## src/rtl/stbus_rx_deser.sv

```systemverilog
// ST-bus serial receive deserializer: F0 frame alignment (HUNT/SYNC/LOCKED), byte recovery, selected-channel capture.
// Optional STBUS_RX_ERRCNT_EN adds a saturating err_cnt output cleared by wr with wdata[7]=1.
module stbus_rx_deser (
  input  logic       clk,
  input  logic       reset,
  input  logic       f0,
  input  logic       sti,
  input  logic [7:0] wdata,
  input  logic       wr,
  output logic [7:0] rx_data,
  output logic [4:0] rx_ch,
  output logic       rx_valid,
  output logic [7:0] sel_data,
  output logic       sel_stb,
  output logic       locked,
  output logic       frame_err
`ifdef STBUS_RX_ERRCNT_EN
  ,
  output logic [7:0] err_cnt
`endif
);

  typedef enum logic [1:0] {HUNT, SYNC, LOCKED} state_t;

  state_t     state, state_nxt;
  logic [8:0] cnt, cnt_nxt;
  logic       missed, missed_nxt;
  logic       f0_d, fp;
  logic       err_nxt, miss_evt;
  logic [6:0] sr;
  logic [4:0] sel_ch;
  logic [7:0] byte_val;
  logic       emit, sel_hit;

  always_comb begin
    state_nxt  = state;
    cnt_nxt    = cnt + 9'd1;
    missed_nxt = missed;
    err_nxt    = 1'b0;
    miss_evt   = 1'b0;
    case (state)
      HUNT: begin
        cnt_nxt    = '0;
        missed_nxt = 1'b0;
        if (fp) state_nxt = SYNC;
      end
      SYNC: begin
        if (fp) begin
          missed_nxt = 1'b0;
          if (cnt == 9'd511) state_nxt = LOCKED;
          else               err_nxt   = 1'b1;
        end
      end
      LOCKED: begin
        if (fp) begin
          missed_nxt = 1'b0;
          if (cnt != 9'd511) begin
            state_nxt = SYNC;
            err_nxt   = 1'b1;
          end
        end else if (cnt == 9'd511) begin
          miss_evt = 1'b1;
          if (missed) begin
            state_nxt  = HUNT;
            cnt_nxt    = '0;
            missed_nxt = 1'b0;
          end else begin
            missed_nxt = 1'b1;
          end
        end
      end
      default: state_nxt = HUNT;
    endcase
    // any frame pulse realigns the counter regardless of state
    if (fp) cnt_nxt = '0;
  end

  // validity follows the state being entered, so rx_valid never appears without locked
  assign byte_val = {sr, sti};
  assign emit     = (cnt[3:0] == 4'hF) && (state_nxt == LOCKED);
  assign sel_hit  = (cnt[8:4] == sel_ch);
  assign locked   = (state == LOCKED);

  always_ff @(posedge clk) begin
    if (reset) begin
      state     <= HUNT;
      cnt       <= '0;
      missed    <= 1'b0;
      f0_d      <= 1'b1;
      fp        <= 1'b0;
      sr        <= '0;
      sel_ch    <= '0;
      rx_data   <= '0;
      rx_ch     <= '0;
      rx_valid  <= 1'b0;
      sel_data  <= '0;
      sel_stb   <= 1'b0;
      frame_err <= 1'b0;
    end else begin
      f0_d      <= f0;
      fp        <= f0_d & ~f0;
      state     <= state_nxt;
      cnt       <= cnt_nxt;
      missed    <= missed_nxt;
      frame_err <= err_nxt;
      if (cnt[0]) sr <= byte_val[6:0];
      rx_valid <= emit;
      sel_stb  <= emit && sel_hit;
      if (emit) begin
        rx_data <= byte_val;
        rx_ch   <= cnt[8:4];
        if (sel_hit) sel_data <= byte_val;
      end
      if (wr) sel_ch <= wdata[4:0];
    end
  end

`ifdef STBUS_RX_ERRCNT_EN
  logic unused_wdata;
  assign unused_wdata = ^wdata[6:5];

  always_ff @(posedge clk) begin
    if (reset) begin
      err_cnt <= '0;
    end else if (wr && wdata[7]) begin
      err_cnt <= '0;
    end else if ((err_nxt || miss_evt) && (err_cnt != 8'hFF)) begin
      err_cnt <= err_cnt + 8'd1;
    end
  end
`else
  logic unused_wdata;
  assign unused_wdata = ^wdata[7:5];
`endif

endmodule
```

## config.mk

```make
export PLATFORM = ihp-sg13g2
export DESIGN_NAME = stbus_rx_deser
export DESIGN_NICKNAME = d
export VERILOG_FILES = /design/src/rtl/stbus_rx_deser.sv
export SDC_FILE = /design/constraint.sdc
export NUM_CORES = 1
export LEC_CHECK = 0
export ABC_AREA = 1
export BUFFER_PORTS_ARGS = -buffer_cell sg13g2_buf_1
export CAP_MARGIN = 10
export CORE_MARGIN = 25
export CORE_UTILIZATION = 50
export DETAILED_ROUTE_END_ITERATION = 10
export PLACE_DENSITY = 0.86
export SYNTH_ARGS = -nofsm -noshare
export SYNTH_HDL_FRONTEND = slang
export SYNTH_SLANG_ARGS = --single-unit
```

## constraint.sdc

```tcl
create_clock -name clk -period 1.3 [get_ports clk]
set_input_delay 0.13 -clock clk [delete_from_list [all_inputs] [get_ports clk]]
set_output_delay 0.13 -clock clk [all_outputs]
set_load 0.05 [all_outputs]
```

== Word level (Yosys, flattened, before mapping) ==
Index checks and enable logic that the tools add are counted.
Word-level totals
  memories kept: 0
  bits in registers: 50
  RAM bits: 0
  bits in read-only memories: 0
  logic and storage cells: 53
  latch bits: 0
  bits of input ports: 13
Operators by class
  bitwise operators: 2
  shift-type cells: 0
  div/mod/pow operators: 0
  reduce and logical (&&, ||, !) cells: 7
  muxes and demuxes: 21
  equal/unequal tests: 9
  magnitude comparators: 0
  multiply operators: 0
  add/sub/neg operators: 1
Operators by type and width (count)
  2-to-1 mux 9 bit: 2
  case mux 9 bit (2 select lines): 1
  2-to-1 mux 2 bit: 7
  adder 9 x 1 -> 9 bit, second input constant: 1
  equality test 9 bit, second input constant: 1
  != test 9 bit, second input constant: 1
  2-to-1 mux 1 bit: 8
  case mux 2 bit (3 select lines): 1
  equality test 5 bit: 1
  equality test 2 bit, second input constant: 2
  equality test 4 bit, second input constant: 1
  != test 3 x 1 -> 1 bit, second input constant: 1
  case mux 1 bit (3 select lines): 1
  AND reduction 3 bit: 1
  nonzero test 3 bit: 1
  equality test 2 x 1 -> 1 bit, second input constant: 1
  logical AND 1 bit: 2
  logical NOT 2 bit: 1
  != test 2 bit, second input constant: 1
  case mux 1 bit (2 select lines): 1
  AND reduction 2 bit: 1
  OR reduction 2 bit: 1
  bitwise AND 1 bit: 1
  inverter 1 bit: 1

== Logic depth before layout (Yosys ltp) ==
Gate-level depths: netlist of run 1.
  word-level depth: 7
  depth in mapped cells: 13
  depth with buffers taken out: 11

== Worst setup path before layout of run 1 ==
No wires, ideal clock.
  path type: reg-to-reg
  from: register cnt[0]
  to: register rx_ch[1]
  clock period less this slack: 1.471 ns
  slack: -0.171 ns
  data arrival time: 1.351 ns
  cell stages (with the launch flop): 14
  path buffers: 2
  path through: dfrbpq_1 -> buf_4 -> nand2_2 -> nor3_2 -> nand3_1 -> nor3_2 -> nand2_1 -> nand2_1 -> nand3_1 -> a21oi_2 -> inv_2 -> buf_2 -> nor2_1 -> nor2_1
Between the ends
  longest elaborated chain between the ends: 6
  elaborated cells on any way between the ends: 11
RTL lines
  from (decl): RTL line 26  | logic [8:0] cnt, cnt_nxt;
  from (signal assigned): RTL line 103  | cnt <= cnt_nxt;
  equality test 9 bit or != test 9 bit (tied branches): RTL line 50, 61, 57
  2-to-1 mux 2 bit, on equally long branches: RTL line 61, 50, 57
  2-to-1 mux 2 bit, on equally long branches: RTL line 55, 48
  case mux 2 bit (3 select lines): RTL line 41  | case (state)
  equality test 2 bit: RTL line 80  | assign emit = (cnt[3:0] == 4'hF) && (state_nxt == LOCKED);
  logical AND 1 bit (*): RTL line 80
  to (signal assigned): RTL line 111  | rx_ch <= cnt[8:4];
  to (decl): RTL line 11  | output logic [4:0] rx_ch,
Every way passes the cells marked *; elsewhere a longest branch is shown, timed or not.
A chain may end at the register's enable or synchronous reset.

== Final worst setup path of run 1 ==
  from: register cnt[2]
  to: register sel_data[0]
Between the ends
  longest elaborated chain between the ends: 7
  elaborated cells on any way between the ends: 12
RTL lines
  equality test 9 bit or != test 9 bit (tied branches): RTL line 50, 61, 57
  2-to-1 mux 2 bit, on equally long branches: RTL line 61, 50, 57
  2-to-1 mux 2 bit, on equally long branches: RTL line 55, 48
  case mux 2 bit (3 select lines): RTL line 41
  equality test 2 bit: RTL line 80
  logical AND 1 bit (*): RTL line 80
  AND reduction 2 bit (no source line) (*)
  to (signal assigned): RTL line 112  | if (sel_hit) sel_data <= byte_val;
  to (decl): RTL line 13  | output logic [7:0] sel_data,
Marks and branches as above.

==> flow_summary_export.csv, run 1 <==
group,metric,value,unit
timing,finalWorstSetupSlack,-0.366,ns
routing,detailroute.wirelength.metal4,1250,um
place,dpl.hpwl,6070,um
timing,hold_viol,0,
setup_path,critPathMostFrequentCell,"nand3_1",
grt,global_route_wire_length_before_repair,13800,um
pwr,vdd_ir_drop_max,0.00412,V
pwr,power.clock.fraction,21.8,%
synthesis,synth_area,0.00406,mm2
floorplan,io-pin-count,38,
timing,drv_fanout,0,
finish,antenna-diode-count,0,
grt,groute.usage.overall,6.40,%
setup_path,worstPathMaxFanout,3,
synthesis,avgSynthCellArea,16.6,um2
place,place.gp.congestion,0.511,
routing,drt-total-wl,10500,um
setup_path,r2r-start,"cnt[2]$_SDFF_PP0_",
setup_path,critPathArrivalTime,1.78,ns
setup_path,path_cells,"inv_2 -> nor3_2 -> nand3_1 -> nor3_2 -> buf_2 -> nand3_1 -> nand3_1 -> buf_1 -> buf_2 -> nand2_2 -> nand3_1 -> buf_4 -> nand3_1 -> nand2_1",
floorplan,placement_rows,23,
cts,numClockSinks,50,
floorplan,floorplan.core_area,0.00776,mm2
finish,final_layout_size_suffix_gt1_share,19.1,%
routing,final_antenna_violating_net_count,0,
min_path,hold_path_startpoint,"wr",
routing,detail_route.wirelength.metal2,5470,um
pwr,share_seq_of_total_power,73.7,%
routing,route.vias.total,2293,
grt,vias_in_the_first_global_route,2085,
timing,finalClockSkew,0.00664,ns
pwr,switching_power,0.000462,W
synthesis,post_synth_inst_count,244,
outcome,status,"finished with violations",
pwr,power.total,0.00287,W
timing,finalWorstPathRequiredPeriod,1.67,ns
cts,hold_buffers,0,
pwr,p_int,0.00241,W
grt,grt_antenna_before_repair,0,
routing,firstDrtPassIters,5,
setup_path,timing.reg2reg.setup_slack,-0.37,ns
floorplan,die_height,140,um
synthesis,yosysWarningCount,1,
timing,setup_viol,23,
routing,routed_wire_length_per_instance,26.6,um
synthesis,yosysMostFrequentCell,"dfrbpq_1",
synthesis,synth_seq_area_share,60.3,%
timing,finalSetupTns,-6.43,ns
pwr,sw_frac_of_total,16.1,%
cts,ctsHtreeMaxLevel,3,
finish,areaGrowthSynthToFinish,39.1,%
cts,cts-buffers-inserted,9,
flow_run,drv_cap,0,
pwr,pwr-share-comb,4.4,%
setup_path,worstPathRequired,1.41,ns
floorplan,tapCellCount,0,
routing,detailroute.wirelength.metal3,3750,um
setup_path,crit_start,"cnt[2]$_SDFF_PP0_",
synthesis,synthDominantCellAreaShare,60.3,%
setup_path,worst_setup_path_end_kind,"flop",
synthesis,yosys.cell_types.count,23,
timing,finalMaxSlewViolations,0,
cts,cts_tree,"done",
timing,timing.max_slew.rel_slack,90.2,%
finish,stdcell_count,393,
setup_path,cp-start-kind,"flop",
timing,layout_worst_path_cycle_share,128,%
min_path,hold_path_class,"in -> reg",
setup_path,timing.critical_path.slowest_stage_cell,"dfrbpq_2",
setup_path,crit_type,"reg -> reg",
floorplan,die_width,140,um
cts,cts-root-buf,"buf_4",
synthesis,commonest_register_cell_after_synthesis,"dfrbpq_1",
pwr,leakagePower,175,nW
cts,clock_tree.buffer_depth,2,
routing,first_iter_violations,215,
finish,design.final.nets,402,
grt,total_grt_overflow,0,
finish,sequential_cell_area,0.00245,mm2
place,place_inst,358,
floorplan,dieArea,0.0196,mm2
synthesis,yosys.area.top_type,"dfrbpq_1",
routing,remaining_drc_errors,0,
synthesis,ys_ff_latch,50,
synthesis,ys_top_cells_by_count,"dfrbpq_1, nor2_1, inv_1",
setup_path,max_stage_delay,0.21,ns
timing,worstMarginPinSlew,0.245,ns
timing,hold_slack,0.0518,ns
cts,clk_pin_slew_worst_paths,0.05,ns
floorplan,initial_core_util,52.3,%
setup_path,timing.critical_path.max_delay_family,"simple AND/OR/NAND/NOR gates",
routing,routed_via_count_divided_by_cell_count,5.83,
finish,nFillCells,309,
place,place.port_buffers,34,
finish,multi_input_comb_area,0.00147,mm2
timing,maxClockFrequency,600,MHz
pwr,power-per-cell-area,509,mW/mm2
timing,grt_setup_unrepaired,"yes",
place,pre_cts_slack,-0.200,ns
cts,clock_latency,0.24,ns
synthesis,leading_post_synthesis_cells_by_cell_area,"dfrbpq_1, nor2_1, a21oi_1",
setup_path,critical_path_buf_inv_count,5,
grt,pin_count_of_the_biggest_net_entering_global_routing,9,
outcome,violations,"negative setup slack",
[logic make-up (layout without fill, tap and decap cells)]
family	after synthesis	in the layout	share of synthesized area (%)
xor+xnor	5	5	1.79
simple gates	97	97	19.6
flops	50	50	60.3
buf+inv	40	140	6.53
compound gates	51	51	11.5
other cells	1	50	0.179
[state kept, by name, indices dropped and copies added (netlist names)]
signal,flops
fp,1
sel_ch,5
missed,1
rx_ch,5
rx_valid,1
f0_d,1
sel_data,8
cnt,9
rx_data,8
sel_stb,1
state,2
frame_err,1
sr,7
[cells in the final DEF, fill, tap and decap left out, types with 10 or more instances in the layout]
master and instances:
tiehi 50, nand2_1 11, nor2_1 31, buf_8 10
nand2_2 10, buf_2 10, a21oi_2 10, buf_4 11
buf_1 72, nor3_1 10, inv_1 31, a21oi_1 17
o21ai_1 24, nor2_2 13, dfrbpq_1 47
[power groups by stage]
| stage | clock [W] | sequential (W) | combinational [W] |
|---|---|---|---|
| floorplan | 0 | 0.00214 | 0.0000720 |
| global placement | 0 | 0.00214 | 0.000104 |
| detailed placement | 0 | 0.00215 | 0.000109 |
| CTS | 0.000621 | 0.00212 | 0.000110 |
| global route | 0.000699 | 0.00212 | 0.000142 |
| finish | 0.000628 | 0.00212 | 0.000127 |
[through the flow]
stage	instance area (um2)	utilization, %
2_1_floorplan	4440	-
3_3_place_gp	4910	63.3
3_5_place_dp	4910	63.3
4_1_cts	5450	70.2
5_1_grt	5650	72.7
6_report	5650	72.7
[layout make-up]
type	instances	share of cell area, %
Clock buffer	9	2.31
Clock inverter	6	0.578
Inverter	28	3.28
Multi-Input combinational cell	153	26.0
Sequential cell	50	43.5
Tie cell	50	6.43
Timing Repair Buffer	97	18.0
[path summary, 6_finish.rpt]
kind                            depth (start not counted)                  endpoint
worst max-delay path                                   14  sel_data[0]$_SDFFE_PP0P_
worst min register to register                          1             fp$_SDFF_PP0_
worst max register to register                         14  sel_data[0]$_SDFFE_PP0P_
worst min-delay path                                    2    sel_ch[1]$_SDFFE_PP0P_
[routing by layer]
metal | vias up | global-route usage (%) | part of all wire (%)
Metal1 | 1085 | - | -
Metal2 | 1046 | 18.0 | 52
Metal3 | 162 | 8.23 | 36
Metal4 | 0 | 0.638 | 12
Metal5 | - | 0 | 0
[repair_timing]
item,CTS,global route
gates resized for setup,36,31
setup endpoints to repair,23,25
setup buffers,19,8
gates cloned,0,0
pin swaps,14,16
No activity file was read; power rests on OpenSTA's default activity.
==> run 2, diff against run 1 <==
--- a/config.mk
+++ b/config.mk
@@ -12,6 +12,7 @@
 export CORE_UTILIZATION = 50
 export DETAILED_ROUTE_END_ITERATION = 10
 export PLACE_DENSITY = 0.86
+export SLEW_MARGIN = 20
 export SYNTH_ARGS = -nofsm -noshare
 export SYNTH_HDL_FRONTEND = slang
 export SYNTH_SLANG_ARGS = --single-unit
==> constraint.sdc (replaced) <==
create_clock -name clk -period 1.5 [get_ports clk]
set_input_delay 0.15 -clock clk [delete_from_list [all_inputs] [get_ports clk]]
set_output_delay 0.15 -clock clk [all_outputs]
set_load 0.05 [all_outputs]
==> run 2 against run 1 <==
  * The run still ends with negative setup slack unresolved
  * Power decreased by 15%
  * Register-to-register slack improved by 0.34 ns
  * Die area unchanged
  * Combinational power decreased by 29%
  * Setup slack improved by 0.34 ns
  * Final cell count decreased by 6.9%
  * Sequential power decreased by 14%
  * Clock skew decreased by 0.0014 ns
  * Critical path depth decreased by 2
  * Core utilization decreased by 7.1 points
  * Fmax increased by 9.4%
==> flow_summary_export.csv, run 2 (synthesized netlist as in run 1, its figures left out) <==
group,metric,value,unit
finish,sequential_cell_area,0.00245,mm2
finish,final_standard_cell_utilization_of_the_core,65.7,%
cts,cts-root-buf,"buf_4",
floorplan,tapCellCount,0,
pwr,switching_power,0.000364,W
timing,finalClockSkew,0.00524,ns
finish,final_cell_mix,"buf_1, tiehi, dfrbpq_1, nor2_1, inv_1",
setup_path,timing.critical_path.max_delay_family,"simple AND/OR/NAND/NOR gates",
pwr,power-per-cell-area,480,mW/mm2
setup_path,cp-start-kind,"flop",
timing,setup_viol,4,
routing,first_iter_violations,113,
finish,largest_reg_flops,9,
finish,final_common_cell,"buf_1",
floorplan,io-pin-count,38,
timing,worstMarginPinSlew,0.229,ns
grt,global_route_wire_length_before_repair,11400,um
cts,cts_tree,"done",
timing,finalWorstPathRequiredPeriod,1.52,ns
setup_path,crit_type,"reg -> reg",
setup_path,worst_setup_path_end_kind,"flop",
outcome,violations,"negative setup slack",
setup_path,worstReg2RegEnd,"rx_data[2]$_SDFFE_PP0P_",
pwr,power.clock.fraction,21.4,%
routing,drt-total-wl,7140,um
cts,cts-buffers-inserted,9,
pwr,vdd_ir_drop_max,0.00362,V
setup_path,worstPathMaxFanout,7,
pwr,sw_frac_of_total,14.9,%
routing,firstDrtPassIters,4,
setup_path,max_stage_delay,0.20,ns
setup_path,timing.critical_path.slowest_stage_cell,"dfrbpq_2",
grt,pin_count_of_the_biggest_net_entering_global_routing,9,
cts,numClockSinks,50,
pwr,pwr-share-comb,3.7,%
setup_path,crit_end,"rx_data[2]$_SDFFE_PP0P_",
routing,remaining_drc_errors,0,
grt,grt_antenna_before_repair,0,
setup_path,path_cells,"nand2_2 -> nor3_2 -> nand3_1 -> nor3_2 -> nand2_2 -> nand2_2 -> nand3_1 -> a21oi_2 -> buf_8 -> buf_8 -> o21ai_1 -> nor2_1",
finish,design.final.nets,375,
floorplan,die_height,140,um
timing,layout_worst_path_cycle_share,102,%
pwr,leakagePower,188,nW
timing,finalMaxSlewViolations,0,
pwr,p_int,0.00208,W
floorplan,dieArea,0.0196,mm2
cts,clk_pin_slew_worst_paths,0.05,ns
grt,groute.usage.overall,5.17,%
finish,antenna-diode-count,0,
floorplan,initial_core_util,52.3,%
floorplan,die_width,140,um
finish,design_area,0.00510,mm2
timing,timing.max_slew.rel_slack,90.9,%
timing,hold_viol,0,
finish,multi_input_comb_area,0.00138,mm2
min_path,hold_path_class,"in -> reg",
setup_path,worstPathRequired,1.60,ns
grt,total_grt_overflow,0,
place,place.gp.congestion,0.494,
timing,finalWorstSetupSlack,-0.0226,ns
setup_path,critical_path_depth,12,
routing,routed_wire_length_per_instance,19.5,um
setup_path,critPathArrivalTime,1.63,ns
flow_run,drv_cap,0,
finish,nFillCells,393,
setup_path,critPathMostFrequentCell,"nand2_2",
place,placed_cell_area,0.00480,mm2
place,dpl.hpwl,5520,um
routing,route.vias.total,1851,
outcome,status,"finished with violations",
routing,routed_via_count_divided_by_cell_count,5.06,
setup_path,reg2regPathDepth,12,
pwr,share_seq_of_total_power,75.0,%
timing,maxClockFrequency,657,MHz
cts,clock_latency,0.23,ns
finish,top_flop_regs,"cnt: 9 flops, rx_data: 8 flops, sel_data: 8 flops",
finish,final_layout_size_suffix_gt1_share,9.29,%
grt,vias_in_the_first_global_route,1873,
timing,finalSetupTns,-0.0512,ns
setup_path,critical_path_buf_inv_count,2,
floorplan,placement_rows,23,
setup_path,r2r-start,"cnt[1]$_SDFF_PP0_",
cts,clock_tree.buffer_depth,2,
timing,drv_fanout,0,
cts,ctsHtreeMaxLevel,3,
setup_path,crit_start,"cnt[1]$_SDFF_PP0_",
setup_path,timing.reg2reg.setup_slack,-0.02,ns
finish,max_flop_register,"cnt",
timing,grt_setup_unrepaired,"yes",
place,place_inst,343,
place,place.port_buffers,34,
floorplan,floorplan.core_area,0.00776,mm2
finish,stdcell_count,366,
routing,final_antenna_violating_net_count,0,
finish,areaGrowthSynthToFinish,25.6,%
[run 2: cell types whose count changed in the layout (fill, tap and decap cells not counted), moves of 3 or more]
cell,previous run,this run
a21oi_2,10,4
nand2_2,10,7
nor2_1,31,44
nand2_1,11,14
buf_8,10,4
buf_2,10,4
buf_16,3,0
a21oi_1,17,23
buf_1,72,61
nor2_2,13,0
[run 2: metal layers]
layer / track usage, % / share of wire (%) / vias up / wire length [um]
Metal5: 0 / 0 / - / 0
Metal4: 0 / 3.2 / 0 / 231
Metal3: 7.33 / 41 / 38 / 2900
Metal2: 14.2 / 56 / 785 / 4010
Metal1: - / - / 1028 / -
[run 2: how the worst min path moves through the flow]
stage                          from                     end  slack [ns]  cells past startpoint
global route               wdata[0]  sel_ch[0]$_SDFFE_PP0P_        0.06                      3
CTS                              wr  sel_ch[3]$_SDFFE_PP0P_        0.07                      2
finish                     wdata[0]  sel_ch[0]$_SDFFE_PP0P_        0.07                      3
detailed placement  f0_d$_SDFF_PP1_           fp$_SDFF_PP0_        0.25                      1
global placement    f0_d$_SDFF_PP1_           fp$_SDFF_PP0_        0.25                      1
floorplan           f0_d$_SDFF_PP1_           fp$_SDFF_PP0_        0.24                      1
[run 2: worst min-delay path: cells and delay by family]
| family | cells | cell delay (ns) |
|---|---|---|
| AO/OA/AOI/OAI | 1 | 0.04 |
| buffers and inverters | 2 | 0.08 |
[run 2: per-stage QoR]
step	power, W	setup WS, ns	hold WS, ns
floorplan	0.00192	0.0293	0.245
global placement	0.00194	0.103	0.248
detailed placement	0.00195	-0.0254	0.248
CTS	0.00246	0.00250	0.0653
global route	0.00254	-0.163	0.0561
finish	0.00245	-0.0226	0.0738
[run 2: cell type report]
class                      count  share of cell area (%)
inverter                      28                    3.06
sequential                    50                    48.1
tie                           50                    7.12
clock inverter                 6                   0.641
multi-input combinational    153                    27.0
timing repair buffer          70                    11.5
clock buffer                   9                    2.56
[run 2: power by group through the flow]
stage,Clock (W),Combinational [W],Sequential [W]
final,0.000523,0.0000902,0.00183
after detailed placement,0,0.0000857,0.00186
after CTS,0.000544,0.0000859,0.00183
after global placement,0,0.0000823,0.00186
after floorplan,0,0.0000613,0.00186
after global routing,0.000607,0.000103,0.00183
[run 2: what timing repair did]
| action | in CTS | in global routing |
|---|---|---|
| hold endpoints to repair | 0 | 0 |
| setup buffers | 2 | 8 |
| hold buffers | 0 | 0 |
| pin swaps | 2 | 15 |
| endpoints found under the setup margin | 7 | 22 |
| resized for setup | 3 | 15 |
==> run 3, diff against run 2 <==
--- a/config.mk
+++ b/config.mk
@@ -12,6 +12,7 @@
 export CORE_UTILIZATION = 50
 export DETAILED_ROUTE_END_ITERATION = 10
 export PLACE_DENSITY = 0.86
+export SETUP_SLACK_MARGIN = 0.05
 export SLEW_MARGIN = 20
 export SYNTH_ARGS = -nofsm -noshare
 export SYNTH_HDL_FRONTEND = slang
==> run 3 against run 2 <==
  * The flow still finishes with violations (negative setup slack)
  * Core utilization is 1.1 points higher
  * Clock power is 2% lower
  * Die area stayed put
  * Critical path type unchanged
  * Largest power group unchanged
==> flow_summary_export.csv, run 3 (synthesized netlist as in run 1, its figures left out) <==
group,metric,value,unit
finish,final_cell_mix,"buf_1, tiehi, dfrbpq_1, nor2_1, inv_1",
timing,finalClockSkew,0.00563,ns
finish,areaGrowthSynthToFinish,27.8,%
finish,design_area,0.00519,mm2
finish,max_flop_register,"cnt",
timing,finalMaxSlewViolations,0,
floorplan,floorplan.core_area,0.00776,mm2
finish,antenna-diode-count,0,
setup_path,critPathArrivalTime,1.63,ns
timing,finalWorstSetupSlack,-0.0126,ns
cts,cts-root-buf,"buf_4",
timing,maxClockFrequency,661,MHz
place,place.gp.congestion,0.511,
setup_path,timing.critical_path.max_delay_family,"simple AND/OR/NAND/NOR gates",
finish,final_common_cell,"buf_1",
cts,ctsHtreeMaxLevel,3,
place,place.port_buffers,34,
finish,stdcell_count,366,
timing,setup_viol,1,
routing,drt-total-wl,7330,um
floorplan,placement_rows,23,
timing,worstMarginPinSlew,0.234,ns
setup_path,crit_type,"reg -> reg",
cts,hold_buffers,0,
outcome,status,"finished with violations",
finish,largest_reg_flops,9,
pwr,vdd_ir_drop_max,0.00278,V
finish,nFillCells,384,
setup_path,timing.critical_path.slowest_stage_cell,"dfrbpq_2",
cts,clock_latency,0.23,ns
place,dpl.hpwl,5500,um
floorplan,die_height,140,um
routing,routed_via_count_divided_by_cell_count,5.25,
finish,design.final.nets,375,
grt,pin_count_of_the_biggest_net_entering_global_routing,9,
setup_path,max_stage_delay,0.20,ns
timing,layout_worst_path_cycle_share,101,%
setup_path,worst_setup_path_end_kind,"flop",
setup_path,crit_start,"cnt[0]$_SDFF_PP0_",
place,pre_cts_slack,0.00366,ns
floorplan,die_width,140,um
floorplan,dieArea,0.0196,mm2
setup_path,critical_path_buf_inv_count,3,
finish,top_flop_regs,"cnt: 9 flops, rx_data: 8 flops, sel_data: 8 flops",
setup_path,cp-start-kind,"flop",
cts,cts_tree,"done",
timing,grt_setup_unrepaired,"yes",
cts,clock_tree.buffer_depth,2,
setup_path,path_cells,"nand2_2 -> nor3_2 -> nand3_1 -> nor3_2 -> nand2_2 -> inv_1 -> nand3_1 -> buf_2 -> nand2_2 -> buf_1 -> nand4_1 -> nand2_1 -> nor2_2",
setup_path,critPathMostFrequentCell,"nand2_2",
outcome,violations,"negative setup slack",
setup_path,r2r-start,"cnt[0]$_SDFF_PP0_",
routing,remaining_drc_errors,0,
routing,routed_wire_length_per_instance,20.0,um
floorplan,initial_core_util,52.3,%
grt,global_route_wire_length_before_repair,11200,um
timing,finalWorstPathRequiredPeriod,1.51,ns
routing,detailroute.wirelength.metal3,3010,um
setup_path,worstPathMaxFanout,6,
pwr,leakagePower,185,nW
routing,firstDrtPassIters,4,
routing,route.vias.total,1920,
cts,clk_pin_slew_worst_paths,0.05,ns
grt,grt_antenna_before_repair,0,
finish,final_standard_cell_utilization_of_the_core,66.8,%
place,placed_cell_area,0.00474,mm2
grt,vias_in_the_first_global_route,1774,
routing,detail_route.wirelength.metal2,3990,um
finish,final_layout_size_suffix_gt1_share,10.7,%
timing,drv_fanout,0,
floorplan,io-pin-count,38,
timing,hold_viol,0,
cts,cts-buffers-inserted,9,
min_path,hold_path_class,"in -> reg",
routing,final_antenna_violating_net_count,0,
cts,numClockSinks,50,
routing,first_iter_violations,110,
timing,timing.max_slew.rel_slack,90.7,%
place,place_inst,340,
pwr,power-per-cell-area,470,mW/mm2
min_path,hold_path_startpoint,"wdata[3]",
grt,groute.usage.overall,5.13,%
setup_path,worstPathRequired,1.62,ns
floorplan,tapCellCount,0,
grt,total_grt_overflow,0,
flow_run,drv_cap,0,
routing,detailroute.wirelength.metal4,328,um
## run 3: cell types whose count changed in the layout (fill, tap and decap cells not counted)
| cell | before | now |
|---|---|---|
| inv_8 | 0 | 1 |
| buf_4 | 10 | 9 |
| nor2_2 | 0 | 9 |
| a21oi_2 | 4 | 1 |
| dfrbpq_2 | 1 | 2 |
| buf_16 | 0 | 2 |
| inv_1 | 32 | 33 |
| dfrbpq_1 | 49 | 48 |
| buf_1 | 61 | 60 |
| nor2_1 | 44 | 35 |
| inv_2 | 2 | 0 |
| nand2_1 | 14 | 16 |
| a21oi_1 | 23 | 26 |
| nand2_2 | 7 | 5 |
## run 3: layout make-up
type	instances	area [um2]	area share, %
Multi-Input combinational cell	153	1380	26.7
Clock buffer	9	131	2.52
Inverter	28	165	3.18
Clock inverter	6	32.7	0.630
Timing Repair Buffer	70	657	12.7
Sequential cell	50	2450	47.3
Tie cell	50	363	7.00
## run 3: worst min-delay path: stages
cell and delay (ns):
buf_1 0.05, inv_1 0.03, a21oi_1 0.05
## run 3: worst paths after layout
check,to,slack [ns],depth (start not counted)
min reg2reg,fp$_SDFF_PP0_,0.26,1
max,sel_data[4]$_SDFFE_PP0P_,-0.01,13
max reg2reg,sel_data[4]$_SDFFE_PP0P_,-0.01,13
min,sel_ch[3]$_SDFFE_PP0P_,0.08,3
## run 3: metal layers
metal   up-vias  share of wire (%)  global-route usage (%)
Metal4        2                4.5                       0
Metal1     1032                  -                       -
Metal3       67                 41                    7.21
Metal2      819                 54                    14.1
Metal5        -              0.041                       0
## run 3: through the flow
step                      total power [W]  setup TNS, ns  hold slack [ns]
after floorplan                   0.00192              0            0.245
after global placement            0.00194              0            0.249
after detailed placement          0.00194              0            0.252
after CTS                         0.00245              0           0.0691
after global routing              0.00251          -2.15           0.0602
final                             0.00244        -0.0126           0.0820
## run 3: report_power, final
| group | internal (W) | switching, W |
|---|---|---|
| clock | 0.000233 | 0.000282 |
| sequential | 0.00182 | 0.0000124 |
| combinational | 0.0000259 | 0.0000624 |
## run 3: repair_timing
item                                    in CTS  in global routing
setup buffers                                1                 10
resized for setup                            6                 26
pin swaps                                    1                 17
endpoints found under the setup margin      17                 21
